$ cat config.mk
export PLATFORM = asap7
export DESIGN_NAME = ud_cnt_ctrl
export DESIGN_NICKNAME = d
export VERILOG_FILES = /design/src/rtl/ud_cnt_ctrl.sv
export SDC_FILE = /design/constraint.sdc
export NUM_CORES = 1
export LEC_CHECK = 0
export BUFFER_PORTS_ARGS = -buffer_cell BUFx2_ASAP7_75t_R
export CAP_MARGIN = 15
export CORE_MARGIN = 2
export CORE_UTILIZATION = 30
export CORNER = BC
export DETAILED_ROUTE_END_ITERATION = 8
export PLACE_DENSITY_LB_ADDON = 0.12
export SLEW_MARGIN = 20
export SYNTH_ARGS = -nofsm -noshare
export SYNTH_HDL_FRONTEND = slang
export SYNTH_SLANG_ARGS = --single-unit
$ cat constraint.sdc
# times in ps, capacitances in fF
create_clock -name clk -period 413 [get_ports clk]
set_clock_uncertainty 10 [all_clocks]
set_input_delay 41.3 -clock clk [delete_from_list [all_inputs] [get_ports clk]]
set_output_delay 41.3 -clock clk [all_outputs]
set_load 0.5 [all_outputs]
$ cat src/rtl/ud_cnt_ctrl.sv
// Button command sequencer for the up/down counter: synchronises and debounces
// the raw buttons, then issues one-clk en/up/down pulses with tick-paced auto-repeat.
module ud_cnt_ctrl #(
   parameter int DB_TICKS = 4,
   parameter int RPT_DLY  = 50,
   parameter int RPT_PER  = 10
) (
   input  logic clk,
   input  logic rst,
   input  logic tick,
   input  logic btn_up,
   input  logic btn_down,
   input  logic btn_hold,
   output logic en,
   output logic up,
   output logic down,
   output logic paused,
   output logic conflict
);

   localparam int TMAX = (RPT_DLY > RPT_PER) ? RPT_DLY : RPT_PER;
   localparam int TW   = $clog2(TMAX + 1);
   localparam int CW   = $clog2(DB_TICKS + 1);

   localparam logic [CW-1:0] DB_LAST_V = CW'(DB_TICKS - 1);
   localparam logic [TW-1:0] DLY_V     = TW'(RPT_DLY);
   localparam logic [TW-1:0] PER_V     = TW'(RPT_PER);
   localparam logic [TW-1:0] TMAX_V    = TW'(TMAX);

   typedef enum logic [1:0] {
      IDLE     = 2'd0,
      WAIT_RPT = 2'd1,
      REPEAT   = 2'd2,
      CONFLICT = 2'd3
   } state_e;

   // Bit order in all 3-bit vectors: [0]=up, [1]=down, [2]=hold.
   logic [2:0]          sync1_q, sync2_q;
   logic [2:0]          db_lvl_q, db_lvl_d;
   logic [2:0][CW-1:0]  db_cnt_q, db_cnt_d;
   logic [2:0]          press_s;

   state_e              state_q, state_d;
   logic                dir_q, dir_d;
   logic [TW-1:0]       tmr_q, tmr_d;
   logic [TW-1:0]       tmr_inc_s;
   logic [TW-1:0]       tmr_lim_s;
   logic                held_s, other_s, pulse_s;
   logic                paused_q, paused_d;
   logic                en_q, en_d, up_q, up_d, down_q, down_d, conflict_q, conflict_d;

   // Two-flop synchroniser for the asynchronous buttons.
   always_ff @(posedge clk or negedge rst) begin
      if (!rst) begin
         sync1_q <= 3'b000;
         sync2_q <= 3'b000;
      end else begin
         sync1_q <= {btn_hold, btn_down, btn_up};
         sync2_q <= sync1_q;
      end
   end

   // Debounce counters: a level flips only after DB_TICKS consecutive differing samples.
   always_comb begin
      db_lvl_d = db_lvl_q;
      db_cnt_d = db_cnt_q;
      press_s  = 3'b000;
      for (int i = 0; i < 3; i++) begin
         if (tick) begin
            if (sync2_q[i] != db_lvl_q[i]) begin
               if (db_cnt_q[i] == DB_LAST_V) begin
                  db_lvl_d[i] = sync2_q[i];
                  db_cnt_d[i] = '0;
                  press_s[i]  = sync2_q[i];
               end else begin
                  db_cnt_d[i] = db_cnt_q[i] + CW'(1);
               end
            end else begin
               db_cnt_d[i] = '0;
            end
         end else begin
            db_cnt_d[i] = db_cnt_q[i];
         end
      end
   end

   // Sequencer next state; release and conflict are judged on this tick's new levels.
   always_comb begin
      state_d   = state_q;
      dir_d     = dir_q;
      tmr_d     = tmr_q;
      paused_d  = paused_q;
      pulse_s   = 1'b0;
      held_s    = dir_q ? db_lvl_d[0] : db_lvl_d[1];
      other_s   = dir_q ? db_lvl_d[1] : db_lvl_d[0];
      tmr_inc_s = (tmr_q == TMAX_V) ? tmr_q : tmr_q + TW'(1);
      tmr_lim_s = (state_q == WAIT_RPT) ? DLY_V : PER_V;
      if (!tick) begin
         state_d = state_q;
      end else if (press_s[2]) begin
         paused_d = ~paused_q;
         if (!paused_q) begin
            state_d = IDLE;
            tmr_d   = '0;
         end else begin
            state_d = state_q;
         end
      end else if (paused_q) begin
         state_d = IDLE;
      end else begin
         case (state_q)
            IDLE: begin
               if (press_s[0] && press_s[1]) begin
                  state_d = CONFLICT;
               end else if (press_s[0] || press_s[1]) begin
                  pulse_s = 1'b1;
                  dir_d   = press_s[0];
                  tmr_d   = '0;
                  state_d = WAIT_RPT;
               end else begin
                  state_d = IDLE;
               end
            end
            WAIT_RPT, REPEAT: begin
               if (!held_s) begin
                  state_d = IDLE;
               end else if (other_s) begin
                  state_d = CONFLICT;
               end else if (tmr_inc_s == tmr_lim_s) begin
                  pulse_s = 1'b1;
                  tmr_d   = '0;
                  state_d = REPEAT;
               end else begin
                  tmr_d   = tmr_inc_s;
               end
            end
            CONFLICT: begin
               if (db_lvl_d[1:0] == 2'b00) begin
                  state_d = IDLE;
               end else begin
                  state_d = CONFLICT;
               end
            end
            default: state_d = IDLE;
         endcase
      end
      en_d       = pulse_s;
      up_d       = pulse_s & dir_d;
      down_d     = pulse_s & ~dir_d;
      conflict_d = (state_d == CONFLICT);
   end

   // State, timers and registered outputs.
   always_ff @(posedge clk or negedge rst) begin
      if (!rst) begin
         db_lvl_q   <= 3'b000;
         db_cnt_q   <= '0;
         state_q    <= IDLE;
         dir_q      <= 1'b0;
         tmr_q      <= '0;
         paused_q   <= 1'b0;
         en_q       <= 1'b0;
         up_q       <= 1'b0;
         down_q     <= 1'b0;
         conflict_q <= 1'b0;
      end else begin
         db_lvl_q   <= db_lvl_d;
         db_cnt_q   <= db_cnt_d;
         state_q    <= state_d;
         dir_q      <= dir_d;
         tmr_q      <= tmr_d;
         paused_q   <= paused_d;
         en_q       <= en_d;
         up_q       <= up_d;
         down_q     <= down_d;
         conflict_q <= conflict_d;
      end
   end

   assign en       = en_q;
   assign up       = up_q;
   assign down     = down_q;
   assign paused   = paused_q;
   assign conflict = conflict_q;

endmodule
# Word level (Yosys, flattened, before mapping)
# Index checks and enable logic that the tools add are counted.
# totals
ff_bits,32
input_bits,6
# classes
mux,60
n_reduce_logical,9
addsub,4
bitwise,4
eq_ne,16
# op_table
operator,count
6-bit 2-to-1 mux,10
1-bit 2-to-1 mux,32
2-bit 2-to-1 mux,9
3-bit 2-to-1 mux,6
"3-bit inequality test, second input constant",4
6-bit one-hot mux with 2 select lines,1
"3-bit by 1-bit adder with 3-bit output, second input constant",3
"3-bit by 2-bit equality test with 1-bit output, second input constant",3
7-bit AND reduction,1
"6-bit by 1-bit adder with 6-bit output, second input constant",1
"2-bit equality test, second input constant",3
6-bit equality test,1
"6-bit equality test, second input constant",1
2-bit one-hot mux with 3 select lines,1
2-bit zero test,2
1-bit inequality test,3
3-bit AND reduction,1
3-bit nonzero test,1
1-bit bitwise AND,2
"2-bit by 1-bit equality test with 1-bit output, second input constant",1
1-bit NOT,2
1-bit one-hot mux with 2 select lines,1
2-bit AND reduction,1
2-bit OR reduction,1
other kinds (2),2

# Longest topological paths before layout
# Gate-level depths: netlist of the first run.
# logic_depth
ltp_word,13
ltp_mapped,9
depth_no_buf,8

# Worst setup path after synthesis of the first run
# No wires, ideal clock.
# synth_timing
kind,reg-to-reg
startpoint,register tmr_q[3]
endpoint,register tmr_q[2]
setup_ps,14.8
arrival_ps,213.8
setup_slack_ps,174.4
synth_period_minus_slack_ps,238.6
path_stages_with_launch,9
cell_sequence,DFFASRHQNx1 BUFx6f OR4x2 XNOR2x1 NAND2x1 AO21x2 AND4x2 OA211x2 AO221x2
# synth_between
elab_chain_len,9
# synth_rtl
item,line,text
from (decl),45,"logic [TW-1:0] tmr_q, tmr_d;"
from (signal assigned),171,tmr_q <= tmr_d;
6-bit by 1-bit adder with 6-bit output / 6-bit equality test (equally long branches),96,tmr_inc_s = (tmr_q == TMAX_V) ? tmr_q : tmr_q + TW'(1);
6-bit 2-to-1 mux *,96,
6-bit equality test,129,end else if (tmr_inc_s == tmr_lim_s) begin
6-bit 2-to-1 mux *,129,
6-bit 2-to-1 mux *,127,end else if (other_s) begin
6-bit 2-to-1 mux *,125,if (!held_s) begin
6-bit one-hot mux with 2 select lines *,111,case (state_q)
6-bit 2-to-1 mux *,108,end else if (paused_q) begin
6-bit 2-to-1 mux *,100,end else if (press_s[2]) begin
# Mark *: on every way between the ends. The rest lies on a longest branch, timed or not. The select of a mux whose other input is x is not followed.
# A chain may end at the register's enable or synchronous reset.

# Worst setup path in the final report of the first run
# layout_timing
startpoint,register tmr_q[1]
endpoint,register tmr_q[2]
# Same word-level chain as after synthesis.

==> results of run 1 <==
[flip-flops by register name, summed over array words and instances (netlist names), 2 cells and up]
name and cells:
state_q 2, db_lvl_q 3, tmr_q 6, sync1_q 3
db_cnt_q 9, sync2_q 3
[per-stage QoR]
| step | power [mW] | hold WS [ps] | std cells | worst slack (ps) | cell area, µm² |
|---|---|---|---|---|---|
| 2_1_floorplan | 0.254 | 14.4 | 223 | 174 | 27.8 |
| 3_3_place_gp | 0.272 | 21.0 | 296 | 157 | 30.0 |
| 3_5_place_dp | 0.271 | 21.2 | 296 | 156 | 30.0 |
| 4_1_cts | 0.353 | 0.439 | 309 | 157 | 31.2 |
| 5_1_grt | 0.365 | 0.0682 | 309 | 150 | 31.2 |
| 6_report | 0.350 | 1.75 | 309 | 156 | 31.2 |
[per-layer routing]
metal | up-vias | track usage
M7 | - | 0
M6 | 0 | 0
M5 | 0 | 0.0115
M4 | 9 | 0.0141
M3 | 40 | 0.0620
M2 | 1016 | 0.0703
M1 | 707 | -
[report_power, final]
group | internal, mW | switching (mW)
combinational | 0.0649 | 0.0666
sequential | 0.115 | 0.0228
clock | 0.0393 | 0.0417
total | 0.219 | 0.131
[synthesized netlist by cell type]
| library cell | n |
|---|---|
| INVx1 | 37 |
| DFFASRHQNx1 | 32 |
| AO21x1 | 18 |
| AND3x1 | 13 |
| NAND2x1 | 12 |
| AND2x2 | 10 |
| OA21x2 | 9 |
| NOR2x1 | 5 |
| XOR2x2 | 5 |
| OAI21x1 | 4 |
| OR3x1 | 4 |
| AND4x1 | 3 |
| AO22x1 | 3 |
| AOI21x1 | 3 |
| OA211x2 | 3 |
| OR2x2 | 3 |
| OR4x1 | 3 |
| AO221x1 | 2 |
| AO221x2 | 2 |
| AOI22x1 | 2 |
| BUFx2 | 2 |
| BUFx3 | 2 |
| OR5x1 | 2 |
| XNOR2x2 | 2 |
| AND4x2 | 1 |
| AND5x1 | 1 |
| AO21x2 | 1 |
| AO32x1 | 1 |
| BUFx6f | 1 |
| INVx3 | 1 |
| NOR3x1 | 1 |
| OA222x2 | 1 |
| OR4x2 | 1 |
| TIEHIx1 | 1 |
| XNOR2x1 | 1 |
[path summary, 6_finish.rpt]
| kind | startpoint | end | slack (ps) | depth (start not counted) |
|---|---|---|---|---|
| min in group asynchronous | rst | tmr_q[1]$_DFFE_PN0P_ | 8 | 1 |
| worst max-delay path | tmr_q[1]$_DFFE_PN0P_ | tmr_q[2]$_DFFE_PN0P_ | 156 | 7 |
| max in group asynchronous | rst | db_cnt_q[3]$_DFFE_PN0P_ | 364 | 1 |
| worst max register to register | tmr_q[1]$_DFFE_PN0P_ | tmr_q[2]$_DFFE_PN0P_ | 156 | 7 |
| worst min-delay path | btn_up | sync1_q[0]$_DFF_PN0_ | 2 | 2 |
| worst min register to register | sync1_q[0]$_DFF_PN0_ | sync2_q[0]$_DFF_PN0_ | 20 | 1 |
[worst register-to-register path: cells and delay by family (launching register included)]
kind,cells,stage delay [ps]
AND/OR/NAND/NOR,3,95
flip-flops,1,63
AO/OA/AOI/OAI,3,59
XOR/XNOR,1,20
[cells by family (layout without fill, tap and decap cells)]
kind of cell | count (synthesis) | count (layout) | share of synthesized area
other | 1 | 32 | 0.00165
xor gates and xnor gates | 8 | 8 | 0.0491
and+or+nand+nor | 59 | 59 | 0.207
AOI/OAI and AO/OA | 49 | 49 | 0.202
DFF | 32 | 32 | 0.459
buffers and inverters | 43 | 61 | 0.0816
[cell type report]
cell class | count | area [µm²]
multi-input combinational | 116 | 12.1
tap | 68 | 1.98
sequential | 32 | 12.1
inverter | 38 | 1.69
timing repair buffer | 15 | 1.09
fill | 429 | 54.1
clock buffer | 7 | 0.714
clock inverter | 1 | 0.0729
tie | 32 | 1.40
[cell usage in the layout (no fill, tap or decap), drive strengths merged, types with 4 or more instances in the layout]
master,instances
BUF,22
NAND2,12
AND3,13
OAI21,4
AO221,4
AND2,10
NOR2,5
OR3,4
DFFASRHQN,32
AND4,4
OR4,4
AO21,19
INV,39
TIEHI,32
XOR2,5
OA21,9
==> results.toml, run 1 <==
[sta]
max_freq_mhz = 3890
final-hold-violation-count = 0
fin_crit_ps = 257
worst_slew_pin_slew_ps = 103
setup_viol = 0
timing.setup.tns_ps = 0
fin_crit_sh = 0.622
rsz0062_at_grt = "false"
slew_viol_final = 0
relSlewSlack = 0.679

[route]
routed.top_layer = "M5"
drt-total-wl_um = 458
antenna_left = 0
first_pass_iters = 3
wl_m4_um = 25
drtIter0Drc = 68
wire_per_inst_um = 1.48
m2_length_um = 203
vias = 1772
wl_m3_um = 214
drc = 0
vias_per_cell = 5.73

[critical_path]
critPathMaxFanout = 8
crit_path_start_kind = "register"
path_buf_inv = 0
path_cells = "OR4x2, XNOR2x1, NAND2x1, AO21x2, AND4x2, OA211x2, AO221x2"
path_class = "register to register"
endpoint_kind = "register"
critical_path.max_stage_delay_ps = 63
required_ps = 430
cp_top_family = "simple AND/OR/NAND/NOR gates"
cp_slowest_cell = "DFFASRHQNx1"
crit_arrival_ps = 274

[place]
port-buffer-count = 10
gp_congestion = 0.529
dp_hpwl_um = 331

[power]
worst_ir_drop_vdd_uv = 1860
p_leak_nw = 14.5
power_density_nw_per_um2 = 11200

[yosys]
netlist-cell-type-count = 35
synthTopCellsByArea = "DFFASRHQNx1, INVx1, AO21x1, AND3x1, NAND2x1"
synth_top_area_share = 0.459
syn_inst = 192
syn_avg_cell_area_um2 = 0.138
yosysSeqAreaShare = 0.459
synth_area_um2 = 26.4
synth_top_cell_by_area = "DFFASRHQNx1"
ys_warn_count = 1
yosys_register_bits = 32

[global_routing]
grt.total_usage = 0.0323
grt_pass1_wl_um = 763
grt_start_max_net_pins = 33
grt_overflow = 0
grt_pass1_vias = 1645

[floorplanning]
start_util = 0.310
die_height_um = 13.4
die_w_um = 13.4
design.die.area_um2 = 179
num_rows = 34
core_um2 = 85.3
ios = 11

[layout]
layout-drive-gt1-share = 0.257
num_antenna_cells = 0
final_util = 0.366
layout.nets = 246
area_delta_synth_final_pct = 18.0

[clock_network]
cts.repair.resized = 0
postCtsSetupRepairBufs = 0
clk_pin_slew_worst_paths_ps = 24
ctsRootBufferMaster = "BUFx2"
cts_tree = "done"
cts_buffer_depth = 2
htree_levels = 2
cts_buffers = 5
cts-hold-fix-buffers = 5
cts_sinks = 32
clkLatencyLatePin_ps = 38

[job]
cap_violations = 0

[worst_hold_path]
min_path_type = "input port to register"

[status]
status = "complete, no violations"
Note: power is estimated with default switching activity, not from simulation.
==> run 2: changes to the inputs <==
--- a/config.mk
+++ b/config.mk
@@ -5,6 +5,7 @@
 export SDC_FILE = /design/constraint.sdc
 export NUM_CORES = 1
 export LEC_CHECK = 0
+export ABC_AREA = 1
 export BUFFER_PORTS_ARGS = -buffer_cell BUFx2_ASAP7_75t_R
 export CAP_MARGIN = 15
 export CORE_MARGIN = 2
==> constraint.sdc (replaced) <==
# times in ps, capacitances in fF
create_clock -name clk -period 260 [get_ports clk]
set_clock_uncertainty 10 [all_clocks]
set_input_delay 26 -clock clk [delete_from_list [all_inputs] [get_ports clk]]
set_output_delay 26 -clock clk [all_outputs]
set_load 0.5 [all_outputs]
==> run 2 against run 1 <==
  * Sequential share of layout area is 5.4 points lower
  * Core utilization is 0.70 points higher
  * Critical path type unchanged
  * Highest routed layer unchanged
  * First-iteration DRC count is 56% lower
  * Flip-flop and latch count stayed put
  * Cell area is 16% higher
  * Die area is 10% higher
  * Fmax is 3.0% higher
  * Critical endpoint is now tmr_q[5]$_DFFE_PN0P_
==> results.toml, run 2 <==
[clock_network]
cts_buffer_depth = 2
clk_pin_slew_worst_paths_ps = 23
cts_tree = "done"
cts_buffers = 5
cts_sinks = 32
cts.repair.resized = 0
postCtsSetupRepairBufs = 0
cts-hold-fix-buffers = 10
ctsRootBufferMaster = "BUFx2"
clkLatencyLatePin_ps = 38
htree_levels = 2

[layout]
area_delta_synth_final_pct = 19.5
top_register = "db_cnt_q"
final_cell_mix = "INVx1, DFFASRHQNx1, TIEHIx1"
largest_reg_flops = 9
layout-drive-gt1-share = 0.262
layout.nets = 291
layout.cells.non_filler = 358
num_antenna_cells = 0
top_regs = "db_cnt_q: 9 flops, tmr_q: 6 flops"
layout_commonest_cell = "INVx1"

[route]
antenna_left = 0
vias = 1878
drt-total-wl_um = 498
first_pass_iters = 3
vias_per_cell = 5.25
drc = 0
wire_per_inst_um = 1.39
drtIter0Drc = 30

[critical_path]
crit_arrival_ps = 264
timing.rr.start = "tmr_q[2]$_DFFE_PN0P_"
crit_path_start_kind = "register"
cp_slowest_cell = "DFFASRHQNx1"
endpoint_kind = "register"
required_ps = 274
critPathMaxFanout = 6
r2r-end = "tmr_q[5]$_DFFE_PN0P_"
path_class = "register to register"
path_cells = "INVx1, NAND3x1, NOR2x1, NOR3x1, AOI21x1, NOR2x1, NOR3x1, NAND2x1, OAI21x1"
critical_path.max_stage_delay_ps = 52
r2r_slack_ps = 10
r2r_cells = 9

[global_routing]
grt_start_max_net_pins = 33
grt.total_usage = 0.0332
grt_overflow = 0
grt_pass1_wl_um = 848
grt_pass1_vias = 1785

[sta]
worst_slew_pin_slew_ps = 105
timing.setup.tns_ps = 0
holdWs_ps = 3.78
rsz0062_at_grt = "false"
final-hold-violation-count = 0
setup_viol = 0
fin_crit_sh = 0.960
slew_viol_final = 0
fin_crit_ps = 250
max_freq_mhz = 4010
relSlewSlack = 0.671

[status]
status = "complete, no violations"

[floorplanning]
die_w_um = 14.1
ios = 11
start_util = 0.312
design.die.area_um2 = 197
die_height_um = 14.1
num_rows = 36
core_um2 = 97.1

[yosys]
yosysSeqAreaShare = 0.400
synth-async-reset-ratio = 1.00
netlist-cell-type-count = 31
syn_inst = 225
yosys-top-cells-count = "INVx1, DFFASRHQNx1, NAND2x1, NOR2x1, OAI21x1"
synth.most_common_cell = "INVx1"
synthTopCellsByArea = "DFFASRHQNx1, OAI21x1, NAND2x1, INVx1, AOI21x1"
synth_area_um2 = 30.3
ys_warn_count = 1
synth_top_area_share = 0.400
yosys_register_bits = 32
syn_avg_cell_area_um2 = 0.135
yosys_most_used_dff = "DFFASRHQNx1"
synth_top_cell_by_area = "DFFASRHQNx1"

[power]
worst_ir_drop_vdd_uv = 4940
p_leak_nw = 18.1
fin_total_pwr_mw = 0.599
power_density_nw_per_um2 = 16500

[place]
dp.cells = 340
port-buffer-count = 10
gp_congestion = 0.560
dp_hpwl_um = 391

[worst_hold_path]
min_path_type = "input port to asynchronous set/reset pin"

[job]
cap_violations = 0
==> run 2: cell types whose count changed after synthesis, sizes merged, moves of 4 or more <==
cell	previous run	this run
OAI21	4	20
AO21	19	10
NOR2	5	26
AND3	13	6
AO221	4	0
OR3	4	0
AND2	10	6
AOI21	3	16
INV	38	47
NOR3	1	5
NAND2	12	28
==> run 2: where the power goes <==
part / leakage (nW) / switching [mW] / internal, mW
logic: 13.8 / 0.126 / 0.0918
clock network: 0.826 / 0.0654 / 0.0948
registers: 3.50 / 0.0375 / 0.183
==> run 2: through the flow <==
stage / utilization / setup slack [ps] / cell area (µm²)
3_5_place_dp: 0.355 / 14.1 / 34.5
4_1_cts: 0.373 / 10.4 / 36.2
2_1_floorplan: - / 24.5 / 31.7
6_report: 0.373 / 10.5 / 36.2
5_1_grt: 0.373 / 0.0724 / 36.2
3_3_place_gp: 0.355 / 13.0 / 34.5
==> run 2: logic make-up after synthesis <==
| group | Yosys count | share of synthesized area |
|---|---|---|
| DFF | 32 | 0.400 |
| other | 1 | 0.00144 |
| and+or+nand+nor | 77 | 0.262 |
| xor gates and xnor gates | 5 | 0.0265 |
| AOI/OAI and AO/OA | 57 | 0.212 |
| buffers and inverters | 53 | 0.0986 |
==> run 2: worst max-delay path, delay by kind of cell (launching register included) <==
family	cells	cell delay (ps)
flops	1	52
simple gates	6	118
compound gates	2	27
buf+inv	1	27
==> run 2: how the worst max path moves through the flow <==
stage	from	to	slack [ps]	depth (start not counted)
5_1_grt	tmr_q[2]$_DFFE_PN0P_	tmr_q[5]$_DFFE_PN0P_	0.07	9
3_5_place_dp	tmr_q[2]$_DFFE_PN0P_	tmr_q[2]$_DFFE_PN0P_	14	9
4_1_cts	tmr_q[2]$_DFFE_PN0P_	tmr_q[5]$_DFFE_PN0P_	10	9
2_1_floorplan	db_cnt_q[3]$_DFFE_PN0P_	tmr_q[0]$_DFFE_PN0P_	24	12
6_report	tmr_q[2]$_DFFE_PN0P_	tmr_q[5]$_DFFE_PN0P_	10	9
3_3_place_gp	tmr_q[2]$_DFFE_PN0P_	tmr_q[4]$_DFFE_PN0P_	13	9
==> run 2: layout make-up <==
class,instances,area (µm²)
fillers,516,60.9
well taps,72,2.10
inverters,47,2.27
flip-flops and latches,32,12.1
clock buffers,8,1.01
tie cells,32,1.40
repair buffers,28,2.16
multi-input cells,139,15.1
==> run 2: layer usage <==
metal  part of all wire  global-route usage  vias up  wire [µm]
M1                    -                   -      785          -
M2                 0.45              0.0767     1047        224
M3                 0.47              0.0641       36        236
M4                0.048              0.0102       10         24
M5                0.026              0.0113        0         13
M6                    0                   0        0          0
M7                    0                   0        -          0
